===== config.mk =====
export PLATFORM = ihp-sg13g2
export DESIGN_NAME = uart_tx_engine
export DESIGN_NICKNAME = d
export VERILOG_FILES = /design/src/rtl/uart_tx_engine.sv
export SDC_FILE = /design/constraint.sdc
export NUM_CORES = 1
export LEC_CHECK = 0
export BUFFER_PORTS_ARGS = -buffer_cell sg13g2_buf_2
export CORE_MARGIN = 24
export CORE_UTILIZATION = 38
export DETAILED_ROUTE_END_ITERATION = 7
export GPL_TIMING_DRIVEN = 0
export PLACE_DENSITY_LB_ADDON = 0.12
export RECOVER_POWER = 25
export SYNTH_ARGS = -nofsm -noshare
export SYNTH_HDL_FRONTEND = slang
export SYNTH_SLANG_ARGS = --single-unit

===== constraint.sdc =====
create_clock -name clock_50MHz -period 2.3 [get_ports clock_50MHz]
set_clock_uncertainty 0.1 [all_clocks]
set_input_delay 0.46 -clock clock_50MHz [delete_from_list [all_inputs] [get_ports clock_50MHz]]
set_output_delay 0.46 -clock clock_50MHz [all_outputs]
set_load 0.01 [all_outputs]

===== src/rtl/uart_tx_engine.sv =====
// UART transmit engine: one-byte holding buffer feeding a shift register that
// serialises start, 8 data bits (LSB first), optional parity and 1-2 stop bits.
module uart_tx_engine #(
  parameter int DIV_WIDTH = 16
) (
  input  logic                 clock_50MHz,
  input  logic                 reset,
  input  logic                 txEnable,
  input  logic                 parityEnable,
  input  logic                 parityOdd,
  input  logic                 twoStopBits,
  input  logic [DIV_WIDTH-1:0] baudDivisor,
  input  logic [7:0]           dataIn,
  input  logic                 dataWrite,
  input  logic                 txcClear,
  output logic                 txd,
  output logic                 udre,
  output logic                 txc,
  output logic                 busy
);

  typedef enum logic [2:0] {
    IDLE   = 3'd0,
    START  = 3'd1,
    DATA   = 3'd2,
    PARITY = 3'd3,
    STOP   = 3'd4
  } state_t;

  state_t               state, state_next;
  logic [7:0]           buf_q;
  logic [7:0]           shift_q, shift_next;
  logic [DIV_WIDTH-1:0] div_q;
  logic [DIV_WIDTH-1:0] timer_q, timer_next;
  logic [2:0]           bit_cnt, bit_cnt_next;
  logic                 stop_cnt, stop_cnt_next;
  logic                 par_en_q, par_bit_q, two_stop_q;
  logic                 txd_next, busy_next;
  logic                 load, set_txc, bit_end, can_load;

  function automatic logic parity_of(input logic [7:0] d, input logic odd);
    return (^d) ^ odd;
  endfunction

  assign bit_end  = (timer_q == div_q);
  // udre doubles as the buffer-empty flag, so a full buffer is simply ~udre
  assign can_load = txEnable && !udre;

  always_comb begin
    state_next    = state;
    shift_next    = shift_q;
    timer_next    = timer_q;
    bit_cnt_next  = bit_cnt;
    stop_cnt_next = stop_cnt;
    load          = 1'b0;
    set_txc       = 1'b0;

    case (state)
      IDLE: begin
        timer_next = '0;
        if (can_load) begin
          load       = 1'b1;
          state_next = START;
        end
      end
      START: begin
        if (bit_end) begin
          timer_next   = '0;
          bit_cnt_next = 3'd0;
          state_next   = DATA;
        end else begin
          timer_next = timer_q + 1'b1;
        end
      end
      DATA: begin
        if (bit_end) begin
          timer_next = '0;
          shift_next = shift_q >> 1;
          if (bit_cnt == 3'd7) begin
            stop_cnt_next = 1'b0;
            state_next    = par_en_q ? PARITY : STOP;
          end else begin
            bit_cnt_next = bit_cnt + 3'd1;
          end
        end else begin
          timer_next = timer_q + 1'b1;
        end
      end
      PARITY: begin
        if (bit_end) begin
          timer_next    = '0;
          stop_cnt_next = 1'b0;
          state_next    = STOP;
        end else begin
          timer_next = timer_q + 1'b1;
        end
      end
      STOP: begin
        if (bit_end) begin
          timer_next = '0;
          if (two_stop_q && !stop_cnt) begin
            stop_cnt_next = 1'b1;
          end else if (can_load) begin
            load       = 1'b1;
            state_next = START;
          end else begin
            set_txc    = 1'b1;
            state_next = IDLE;
          end
        end else begin
          timer_next = timer_q + 1'b1;
        end
      end
      default: begin
        timer_next = '0;
        state_next = IDLE;
      end
    endcase

    if (load) begin
      shift_next = buf_q;
    end

    // Outputs are derived from the next state so txd/busy come straight from flops
    txd_next  = 1'b1;
    busy_next = 1'b1;
    case (state_next)
      IDLE:    busy_next = 1'b0;
      START:   txd_next  = 1'b0;
      DATA:    txd_next  = shift_next[0];
      PARITY:  txd_next  = par_bit_q;
      STOP:    txd_next  = 1'b1;
      default: busy_next = 1'b0;
    endcase
  end

  always_ff @(posedge clock_50MHz) begin
    if (reset) begin
      state      <= IDLE;
      buf_q      <= '0;
      shift_q    <= '0;
      timer_q    <= '0;
      bit_cnt    <= '0;
      stop_cnt   <= 1'b0;
      div_q      <= '0;
      par_en_q   <= 1'b0;
      par_bit_q  <= 1'b0;
      two_stop_q <= 1'b0;
      udre       <= 1'b1;
      txc        <= 1'b0;
      txd        <= 1'b1;
      busy       <= 1'b0;
    end else begin
      state    <= state_next;
      shift_q  <= shift_next;
      timer_q  <= timer_next;
      bit_cnt  <= bit_cnt_next;
      stop_cnt <= stop_cnt_next;
      txd      <= txd_next;
      busy     <= busy_next;

      // Frame settings are frozen at transfer; parity is precomputed before shifting starts
      if (load) begin
        div_q      <= baudDivisor;
        par_en_q   <= parityEnable;
        par_bit_q  <= parity_of(buf_q, parityOdd);
        two_stop_q <= twoStopBits;
        udre       <= 1'b1;
      end else if (dataWrite && udre) begin
        buf_q <= dataIn;
        udre  <= 1'b0;
      end

      if (set_txc) begin
        txc <= 1'b1;
      end else if (txcClear) begin
        txc <= 1'b0;
      end
    end
  end

endmodule

==> qor.csv, run 1 <==
metric,value,unit
status,finished with violations,
violations,fanout limit,
syn_avg_cell_area,17.0,sq um
critPathMaxFanout,8,
vias,2387,
drc,0,
grt_overflow_total,0,
diodes,0,
critPathRequiredTime,2410,ps
dp_hpwl,7950,um
coreArea,14300,sq um
cp_slowest_stage_delay,240,ps
tns,0,ps
seq_area_frac_synth,0.531,
synth_area,5720,sq um
ant_nets,0,
grt_start_max_net_pins,17,
grt_pass1_vias,2572,
antenna_found_initial,0,
cp_slowest_cell,dfrbpq_1,
cts_buffer_depth,2,
p_comb_frac,0.089,
timing.fmax,494,MHz
cts_tree,done,
syn2layout_area_growth,21.9,%
drt-total-wl,9880,um
die_w,171,um
p_per_area,371,nW/um^2
power_switching,449,uW
cts_made_buffers,17,
drtPass1Iterations,4,
place_area,6570,sq um
end_kind,register,
clock-sinks,62,
leakagePower,487,nW
worst_pin_slew,289,ps
synth_seq_cells,62,
rows,31,
taps,0,
drv_slew,0,
synthCells,337,
drt_iter0_drc,94,
path_class,register to register,
worst_ep_arrival_time,2130,ps
metal2_length,5720,um
clk_latency,330,ps
root_buffer,buf_4,
fin_crit_sh,0.880,
slew_headroom,0.885,
grt_use_total,0.0496,
fanout_violations,1,
setup_violations,0,
hold_class,input port to register,
ys_types,32,
cp_cell_sequence,xnor2_1 -> nand4_1 -> nor4_2 -> buf_2 -> nand2_2 -> a21o_1 -> buf_4 -> buf_1 -> buf_2 -> buf_1 -> nand2_1 -> a21oi_1,
grt_pass1_wl,15800,um
postLayoutCellArea,6970,sq um
drv_cap,0,
crit_family,buffers and inverters,
clkPwrFrac,0.319,
wl_metal3,4120,um
switching_share,0.174,
hold_depth,3,
dr_wl_metal4,36,um
wl_per_cell,21.2,um
total_power,2.59,mW
vias_per_cell,5.13,
ir_drop,0.00634,V
cell_internal_pwr,2.14,mW
portBuffers,34,
ios,36,
crit_path_start_kind,register,
pwr-share-seq,0.592,
crit_cells,12,
htreeDepth,4,
layout-drive-gt1-share,0.125,
rsz0062_at_grt,no,
reg2reg_depth,12,
num-nets-final,497,
clk_pin_slew,30,ps
gp_congestion,0.487,
dieArea,29100,sq um
die_h,171,um
yosysWarnings,1,
hold_viol,0,
path_buf_inv,5,
min_period,2020,ps
cts_hold_buffers,0,
start_util,0.399,
postCtsSetupRepairBufs,0,
worst paths after layout:
path / startpoint / end / slack, ps
min reg2reg: par_bit_q$_SDFFE_PP0P_ / par_bit_q$_SDFFE_PP0P_ / 210
max reg2reg: timer_q[1]$_SDFF_PP0_ / div_q[12]$_SDFFE_PP0P_ / 280
max: timer_q[1]$_SDFF_PP0_ / div_q[12]$_SDFFE_PP0P_ / 280
min: baudDivisor[9] / div_q[9]$_SDFFE_PP0P_ / 200
registers in the layout (all words and copies together), names as in the netlist:
name / count
div_q: 16
timer_q: 16
buf_q: 8
shift_q: 8
bit_cnt: 3
state: 3
busy: 1
par_bit_q: 1
par_en_q: 1
stop_cnt: 1
two_stop_q: 1
txc: 1
txd: 1
udre: 1
layout by cell type (no fill, tap or decap):
cell type / n
nor4_1: 3
a21oi_2: 1
nand3_1: 5
mux2_1: 5
buf_2: 35
o21ai_1: 4
dfrbpq_1: 62
buf_4: 2
a21o_1: 3
and4_1: 2
inv_1: 10
nand2_2: 1
xnor2_1: 31
nor4_2: 1
nand2b_1: 6
or2_1: 1
or3_1: 2
tiehi: 62
a21oi_1: 39
buf_1: 27
nor2b_1: 2
buf_8: 18
nand2_1: 68
a221oi_1: 1
nor3_1: 4
nor2_1: 33
and2_1: 4
nand3b_1: 6
xor2_1: 9
a22oi_1: 8
nand4_1: 7
and3_1: 3
final cells by class:
type                       instances  area (sq um)
buffer                            17           171
clock buffer                      17           392
clock inverter                     2          10.9
fill                             864          7380
inverter                           8          43.5
multi-input combinational        249          2460
sequential                        62          3040
tie                               62           450
timing repair buffer              48           405
worst reg2reg max path, stage delays in order (launching register included):
cell and delay, ps:
dfrbpq_1 240, xnor2_1 150, nand4_1 160, nor4_2 210
buf_2 180, nand2_2 100, a21o_1 130, buf_4 80
buf_1 140, buf_2 120, buf_1 160, nand2_1 70
a21oi_1 60
synthesized netlist by cell type (all sizes together):
cell type  count  area, sq um
nand2b         6         54.4
inv            8         43.5
a22oi          8         86.8
o21ai          4         36.3
nor2          33          240
a21o           3         38.1
xnor2         31          450
and4           2         29.0
nor2b          2         18.1
nand2         69          504
and3           3         38.1
tiehi          1         7.26
a21oi         40          368
nor4           4         54.4
xor2           9          131
buf           17          171
nor3           4         36.3
nand3          5         45.4
or3            2         25.4
and2           4         36.3
dfrbpq        62         3040
nand3b         6         76.2
a221oi         1         14.5
nand4          7         76.2
mux2           5         90.7
or2            1         9.07
power groups by stage:
stage / registers [mW] / logic [mW] / clock network [mW]
finish: 1.53 / 0.229 / 0.825
floorplan: 1.54 / 0.158 / 0
detailed placement: 1.55 / 0.230 / 0
global route: 1.53 / 0.259 / 0.900
global placement: 1.55 / 0.221 / 0
CTS: 1.53 / 0.231 / 0.846
through the flow:
step / cells / setup WS, ps / hold WS [ps] / utilization
after floorplan: 398 / 636 / 173 / -
after CTS: 465 / 178 / 183 / 0.486
final: 465 / 277 / 196 / 0.486
after global placement: 432 / 320 / 187 / 0.451
after detailed placement: 446 / 197 / 198 / 0.458
after global routing: 465 / 50.1 / 165 / 0.486
layer usage:
layer,track usage,part of all wire,vias up
Metal1,-,-,1368
Metal2,0.126,0.58,1005
Metal3,0.0774,0.42,14
Metal4,0,0.0036,0
Metal5,0,0,-
cells by family (layout without fill, tap and decap cells):
kind of cell              after synthesis  count (layout)  share of synthesized area
AOI/OAI and AO/OA                      56              56                     0.0952
xor gates and xnor gates               40              40                      0.102
buffers and inverters                  25              92                     0.0375
DFF                                    62              62                      0.531
muxes                                   5               5                     0.0159
other                                   1              62                    0.00127
and+or+nand+nor                       148             148                      0.217
what timing repair did:
item / in CTS / in global routing
resized for setup: 0 / 1
endpoints found under the setup margin: 0 / 1
hold endpoints to repair: 0 / 0
(Power assumes the default switching activity.)
==> inputs of run 2 (changes only) <==
--- a/config.mk
+++ b/config.mk
@@ -5,9 +5,10 @@
 export SDC_FILE = /design/constraint.sdc
 export NUM_CORES = 1
 export LEC_CHECK = 0
+export ABC_CLOCK_PERIOD_IN_PS = 2300
 export BUFFER_PORTS_ARGS = -buffer_cell sg13g2_buf_2
 export CORE_MARGIN = 24
-export CORE_UTILIZATION = 38
+export CORE_UTILIZATION = 35
 export DETAILED_ROUTE_END_ITERATION = 7
 export GPL_TIMING_DRIVEN = 0
 export PLACE_DENSITY_LB_ADDON = 0.12
==> run 2 against run 1 <==
  * The flow still finishes with violations (fanout limit)
  * Sequential share of layout area unchanged
  * First-iteration DRC count rose by 1.1%
  * Clock power about the same
  * Worst hold slack got worse by 1.7 ps
  * Total power up 0.18%
  * Critical path depth unchanged
  * Die area up 6.1%
  * Sequential power is essentially flat
  * Combinational power hardly changed
  * Clock-buffer cell count unchanged
  * Largest cell class unchanged
  * Highest routed layer unchanged
==> qor.csv, run 2 (synthesized netlist as in run 1, its figures left out) <==
metric,value,unit,change
fin_util,0.437,,-0.0483
clock-sinks,62,,unchanged
hold_class,register to register,,
grt_use_total,0.0476,,-0.00193
setup_violations,0,,unchanged
worst_pin_slew,294,ps,+4.22 ps
rrSetupSlack,230,ps,-40 ps
fin_crit_sh,0.898,,+0.0188
cts_tree,done,,
reg.largest.list,"div_q (16), timer_q (16)",,
min_period,2070,ps,+43.2 ps
reg2reg_depth,12,,unchanged
diodes,0,,unchanged
cts_made_buffers,17,,unchanged
dp_hpwl,8190,um,+3.0%
tns,0,ps,unchanged
grt_start_max_net_pins,17,,unchanged
timing.fmax,484,MHz,-2.1%
hold_viol,0,,unchanged
rows,33,,+6.5%
clk_pin_slew,30,ps,about the same
final_common_cell,nand2_1,,
r2r_end,div_q[10]$_SDFFE_PP0P_,,
postCtsSetupRepairBufs,0,,unchanged
total_power,2.59,mW,+0.18%
leakagePower,584,nW,+20%
grt_overflow_total,0,,unchanged
violations,fanout limit,,
status,finished with violations,,
clk_latency,330,ps,about the same
drtPass1Iterations,4,,unchanged
drv_cap,0,,unchanged
grt_pass1_vias,2672,,+3.9%
htreeDepth,4,,unchanged
dieArea,30900,sq um,+6.1%
layout-drive-gt1-share,0.125,,unchanged
portBuffers,34,,unchanged
ios,36,,unchanged
die_h,176,um,+3.0%
die_w,176,um,+3.0%
p_per_area,372,nW/um^2,+0.18%
ant_nets,0,,unchanged
num-nets-final,497,,unchanged
taps,0,,unchanged
grt_pass1_wl,16500,um,+4.4%
reg2reg_from,timer_q[1]$_SDFF_PP0_,,
hold_ws,194,ps,-1.71 ps
ir_drop,0.00629,V,-0.79%
syn2layout_area_growth,21.9,%,unchanged
drc,0,,unchanged
critPathRequiredTime,2410,ps,about the same
start_util,0.359,,-0.0396
crit_path_end,div_q[10]$_SDFFE_PP0P_,,
coreArea,15900,sq um,+11%
gp_congestion,0.477,,-2.1%
drt-total-wl,10200,um,+3.4%
root_buffer,buf_4,,
antenna_found_initial,0,,unchanged
rsz0062_at_grt,no,,
slew_headroom,0.883,,-0.00168
worst_ep_arrival_time,2170,ps,+40 ps
wl_per_cell,22.0,um,+3.4%
crit_path_start,timer_q[1]$_SDFF_PP0_,,
cts_buffer_depth,2,,unchanged
path_class,register to register,,
placed_cells,446,,unchanged
end_kind,register,,
layout_common_cells,"68 x nand2_1, 62 x dfrbpq_1, 62 x tiehi",,
drt_iter0_drc,95,,+1.1%
vias_per_cell,5.23,,+2.0%
crit_path_start_kind,register,,
vias,2434,,+2.0%
critPathMaxFanout,8,,unchanged
drv_slew,0,,unchanged
final_cell_count_no_fill,465,,unchanged
fanout_violations,1,,unchanged
==> run 2: cell counts in the layout (fill, tap and decap cells not counted) <==
Identical to the previous run, type by type.
==> run 2: worst min-delay path by stage <==
stage,to,cells past startpoint,from,slack [ps]
2_1_floorplan,par_bit_q$_SDFFE_PP0P_,2,par_bit_q$_SDFFE_PP0P_,170
3_3_place_gp,buf_q[7]$_SDFFE_PP0P_,2,buf_q[7]$_SDFFE_PP0P_,190
3_5_place_dp,par_bit_q$_SDFFE_PP0P_,2,par_bit_q$_SDFFE_PP0P_,190
4_1_cts,div_q[9]$_SDFFE_PP0P_,3,baudDivisor[9],180
5_1_grt,div_q[9]$_SDFFE_PP0P_,3,baudDivisor[9],170
6_report,par_bit_q$_SDFFE_PP0P_,2,par_bit_q$_SDFFE_PP0P_,190
==> run 2: cell type report <==
cell class | count | area (sq um)
clock buffers | 17 | 392
multi-input cells | 249 | 2460
fillers | 995 | 8960
repair buffers | 48 | 405
inverters | 8 | 43.5
clock inverters | 2 | 10.9
plain buffers | 17 | 171
flip-flops and latches | 62 | 3040
tie cells | 62 | 450
==> run 2: through the flow <==
stage               cell area [sq um]  worst slack [ps]
finish                           6970               233
global route                     6970              20.3
CTS                              6970               161
detailed placement               6570               172
global placement                 6470               323
floorplan                        6160               636
==> run 2: where the power goes <==
part           internal [mW]  switching [mW]
clock network          0.525           0.302
registers               1.51          0.0194
logic                 0.0985           0.132
==> run 2: metal layers <==
metal	track usage	vias up	wire, um
Metal5	0	-	0
Metal3	0.0756	11	4300
Metal2	0.120	1046	5880
Metal4	0	0	39
Metal1	-	1377	-
==> run 2: worst max-delay path, stage by stage (launching register included) <==
cell and delay [ps]:
dfrbpq_1 230, xnor2_1 160, nand4_1 170, nor4_2 220
buf_2 180, nand2_2 90, a21o_1 140, buf_4 80
buf_1 140, buf_2 130, buf_1 170, nand2_1 80
a21oi_1 60
==> run 2: what timing repair did <==
item                       4_1_cts  5_1_grt
setup endpoints to repair        0       10
resized for setup                0        1
hold buffers                     0        0
==> inputs of run 3 (changes only) <==
--- a/config.mk
+++ b/config.mk
@@ -8,11 +8,12 @@
 export ABC_CLOCK_PERIOD_IN_PS = 2300
 export BUFFER_PORTS_ARGS = -buffer_cell sg13g2_buf_2
 export CORE_MARGIN = 24
-export CORE_UTILIZATION = 35
+export CORE_UTILIZATION = 50
 export DETAILED_ROUTE_END_ITERATION = 7
 export GPL_TIMING_DRIVEN = 0
 export PLACE_DENSITY_LB_ADDON = 0.12
 export RECOVER_POWER = 25
+export REMOVE_ABC_BUFFERS = 1
 export SYNTH_ARGS = -nofsm -noshare
 export SYNTH_HDL_FRONTEND = slang
 export SYNTH_SLANG_ARGS = --single-unit
==> run 3 against run 2 <==
  * The run still ends with fanout limit unresolved
  * Largest power group unchanged
  * Total power is 0.67% lower
  * Final area is 1.5% lower
  * Combinational power decreased by 5%
  * Critical path type unchanged
  * Critical path depth down 1
  * First-iteration DRC count increased by 110%
  * Routed wire length fell by 4.3%
  * Setup slack improved by 31 ps
==> qor.csv, run 3 (synthesized netlist as in run 1, its figures left out) <==
metric,value,unit,change
grt_pass1_vias,2533,,-5.2%
fin_util,0.631,,+0.194
path_class,register to register,,
dp_hpwl,7670,um,-6.3%
hold_viol,0,,unchanged
layout-drive-gt1-share,0.112,,-0.0131
ir_drop,0.00294,V,-53%
num-nets-final,489,,-1.6%
cts_tree,done,,
drv_slew,0,,unchanged
drt_iter0_drc,201,,+110%
status,finished with violations,,
cp_cell_sequence,xnor2_1 -> nand4_1 -> nor4_2 -> buf_2 -> nand2_2 -> a21o_1 -> buf_1 -> buf_1 -> buf_1 -> mux2_1 -> nor2_1,,
cts_buffer_depth,2,,unchanged
cp_slowest_stage_delay,250,ps,+20 ps
vias_per_cell,5.30,,+1.3%
wl_per_cell,21.4,um,-2.6%
crit_path_start,timer_q[0]$_SDFF_PP0_,,
fanout_violations,1,,unchanged
cts_hold_buffers,0,,unchanged
ant_nets,0,,unchanged
start_util,0.526,,+0.167
slew_headroom,0.888,,+0.00533
grt_start_max_net_pins,17,,unchanged
placed_cells,438,,-1.8%
root_buffer,buf_4,,
tns,0,ps,unchanged
layout_common_cells,"68 x nand2_1, 62 x dfrbpq_1, 62 x tiehi",,
worst_ep_arrival_time,2140,ps,-30 ps
cts_made_buffers,17,,unchanged
clock-sinks,62,,unchanged
portBuffers,35,,+2.9%
rows,27,,-18%
leakagePower,281,nW,-52%
drc,0,,unchanged
end_kind,register,,
violations,fanout limit,,
min_period,2040,ps,-31.1 ps
fillers,563,,-43%
clk_latency,330,ps,about the same
fin_crit_sh,0.885,,-0.0135
die_h,155,um,-12%
grt_overflow_total,0,,unchanged
critPathMaxFanout,8,,unchanged
taps,0,,unchanged
p_per_area,375,nW/um^2,+0.85%
vias,2423,,-0.45%
crit_top_cell,buf_1,,
final_cell_count_no_fill,457,,-1.7%
grt_pass1_wl,15700,um,-4.5%
min-delay-start,two_stop_q$_SDFFE_PP0P_,,
htreeDepth,4,,unchanged
hold_class,register to register,,
postCtsSetupRepairBufs,0,,unchanged
rsz0062_at_grt,no,,
drtPass1Iterations,4,,unchanged
drv_cap,0,,unchanged
total_power,2.57,mW,-0.67%
worst_pin_slew,280,ps,-13.4 ps
crit_path_start_kind,register,,
timing.fmax,491,MHz,+1.5%
antenna_found_initial,0,,unchanged
grt_use_total,0.0591,,+0.0115
clk_pin_slew,30,ps,about the same
reg.largest.list,"div_q (16), timer_q (16)",,
diodes,0,,unchanged
cp_slowest_cell,dfrbpq_1,,
die_w,155,um,-12%
setup_violations,0,,unchanged
ios,36,,unchanged
gp_congestion,0.479,,+0.50%
post_cts_resized,0,,unchanged
reg2reg_from,timer_q[0]$_SDFF_PP0_,,
final_common_cell,nand2_1,,
syn2layout_area_growth,20.0,%,
critPathRequiredTime,2400,ps,about the same
dieArea,24000,sq um,-22%
drt-total-wl,9780,um,-4.3%
coreArea,10900,sq um,-32%
run 3: cell count changes in the layout (fill, tap and decap cells not counted), sizes merged:
cell	before	now
buf	82	74
run 3: final cells by class:
cell class / count / area [sq um] / share of cell area
clock buffers: 17 / 392 / 0.0571
repair buffers: 57 / 470 / 0.0685
flip-flops and latches: 62 / 3040 / 0.443
clock inverters: 2 / 10.9 / 0.00159
multi-input cells: 249 / 2460 / 0.358
tie cells: 62 / 450 / 0.0656
inverters: 8 / 43.5 / 0.00635
run 3: worst paths after layout:
kind | endpoint | depth (start not counted) | slack [ps]
hold / removal | two_stop_q$_SDFFE_PP0P_ | 2 | 200
setup / recovery | shift_q[7]$_SDFFE_PP0P_ | 11 | 260
setup reg to reg | shift_q[7]$_SDFFE_PP0P_ | 11 | 260
hold reg to reg | two_stop_q$_SDFFE_PP0P_ | 2 | 200
run 3: stage by stage:
| stage | hold WS [ps] | setup slack, ps | cell area (sq um) |
|---|---|---|---|
| 2_1_floorplan | 166 | 549 | 5990 |
| 3_3_place_gp | 186 | 182 | 6310 |
| 3_5_place_dp | 193 | 211 | 6470 |
| 4_1_cts | 185 | 188 | 6870 |
| 5_1_grt | 167 | 64.1 | 6860 |
| 6_report | 199 | 265 | 6860 |
run 3: routing by layer:
metal	vias up	GRT usage	wire, um
Metal3	24	0.0899	4040
Metal1	1353	-	-
Metal5	-	0	0
Metal4	0	0	133
Metal2	1046	0.154	5610
run 3: report_power, final:
group / total [mW] / switching [mW] / internal [mW]
Clock: 0.821 / 0.296 / 0.525
Sequential: 1.53 / 0.0206 / 1.51
Combinational: 0.219 / 0.130 / 0.0888
Total: 2.57 / 0.447 / 2.13
run 3: critical path: cells and delay by family, from the launching register on:
family          cells  cell delay (ps)
compound gates      1              140
xor+xnor            1              120
buf+inv             4              600
flops               1              250
mux                 1              160
simple gates        4              540
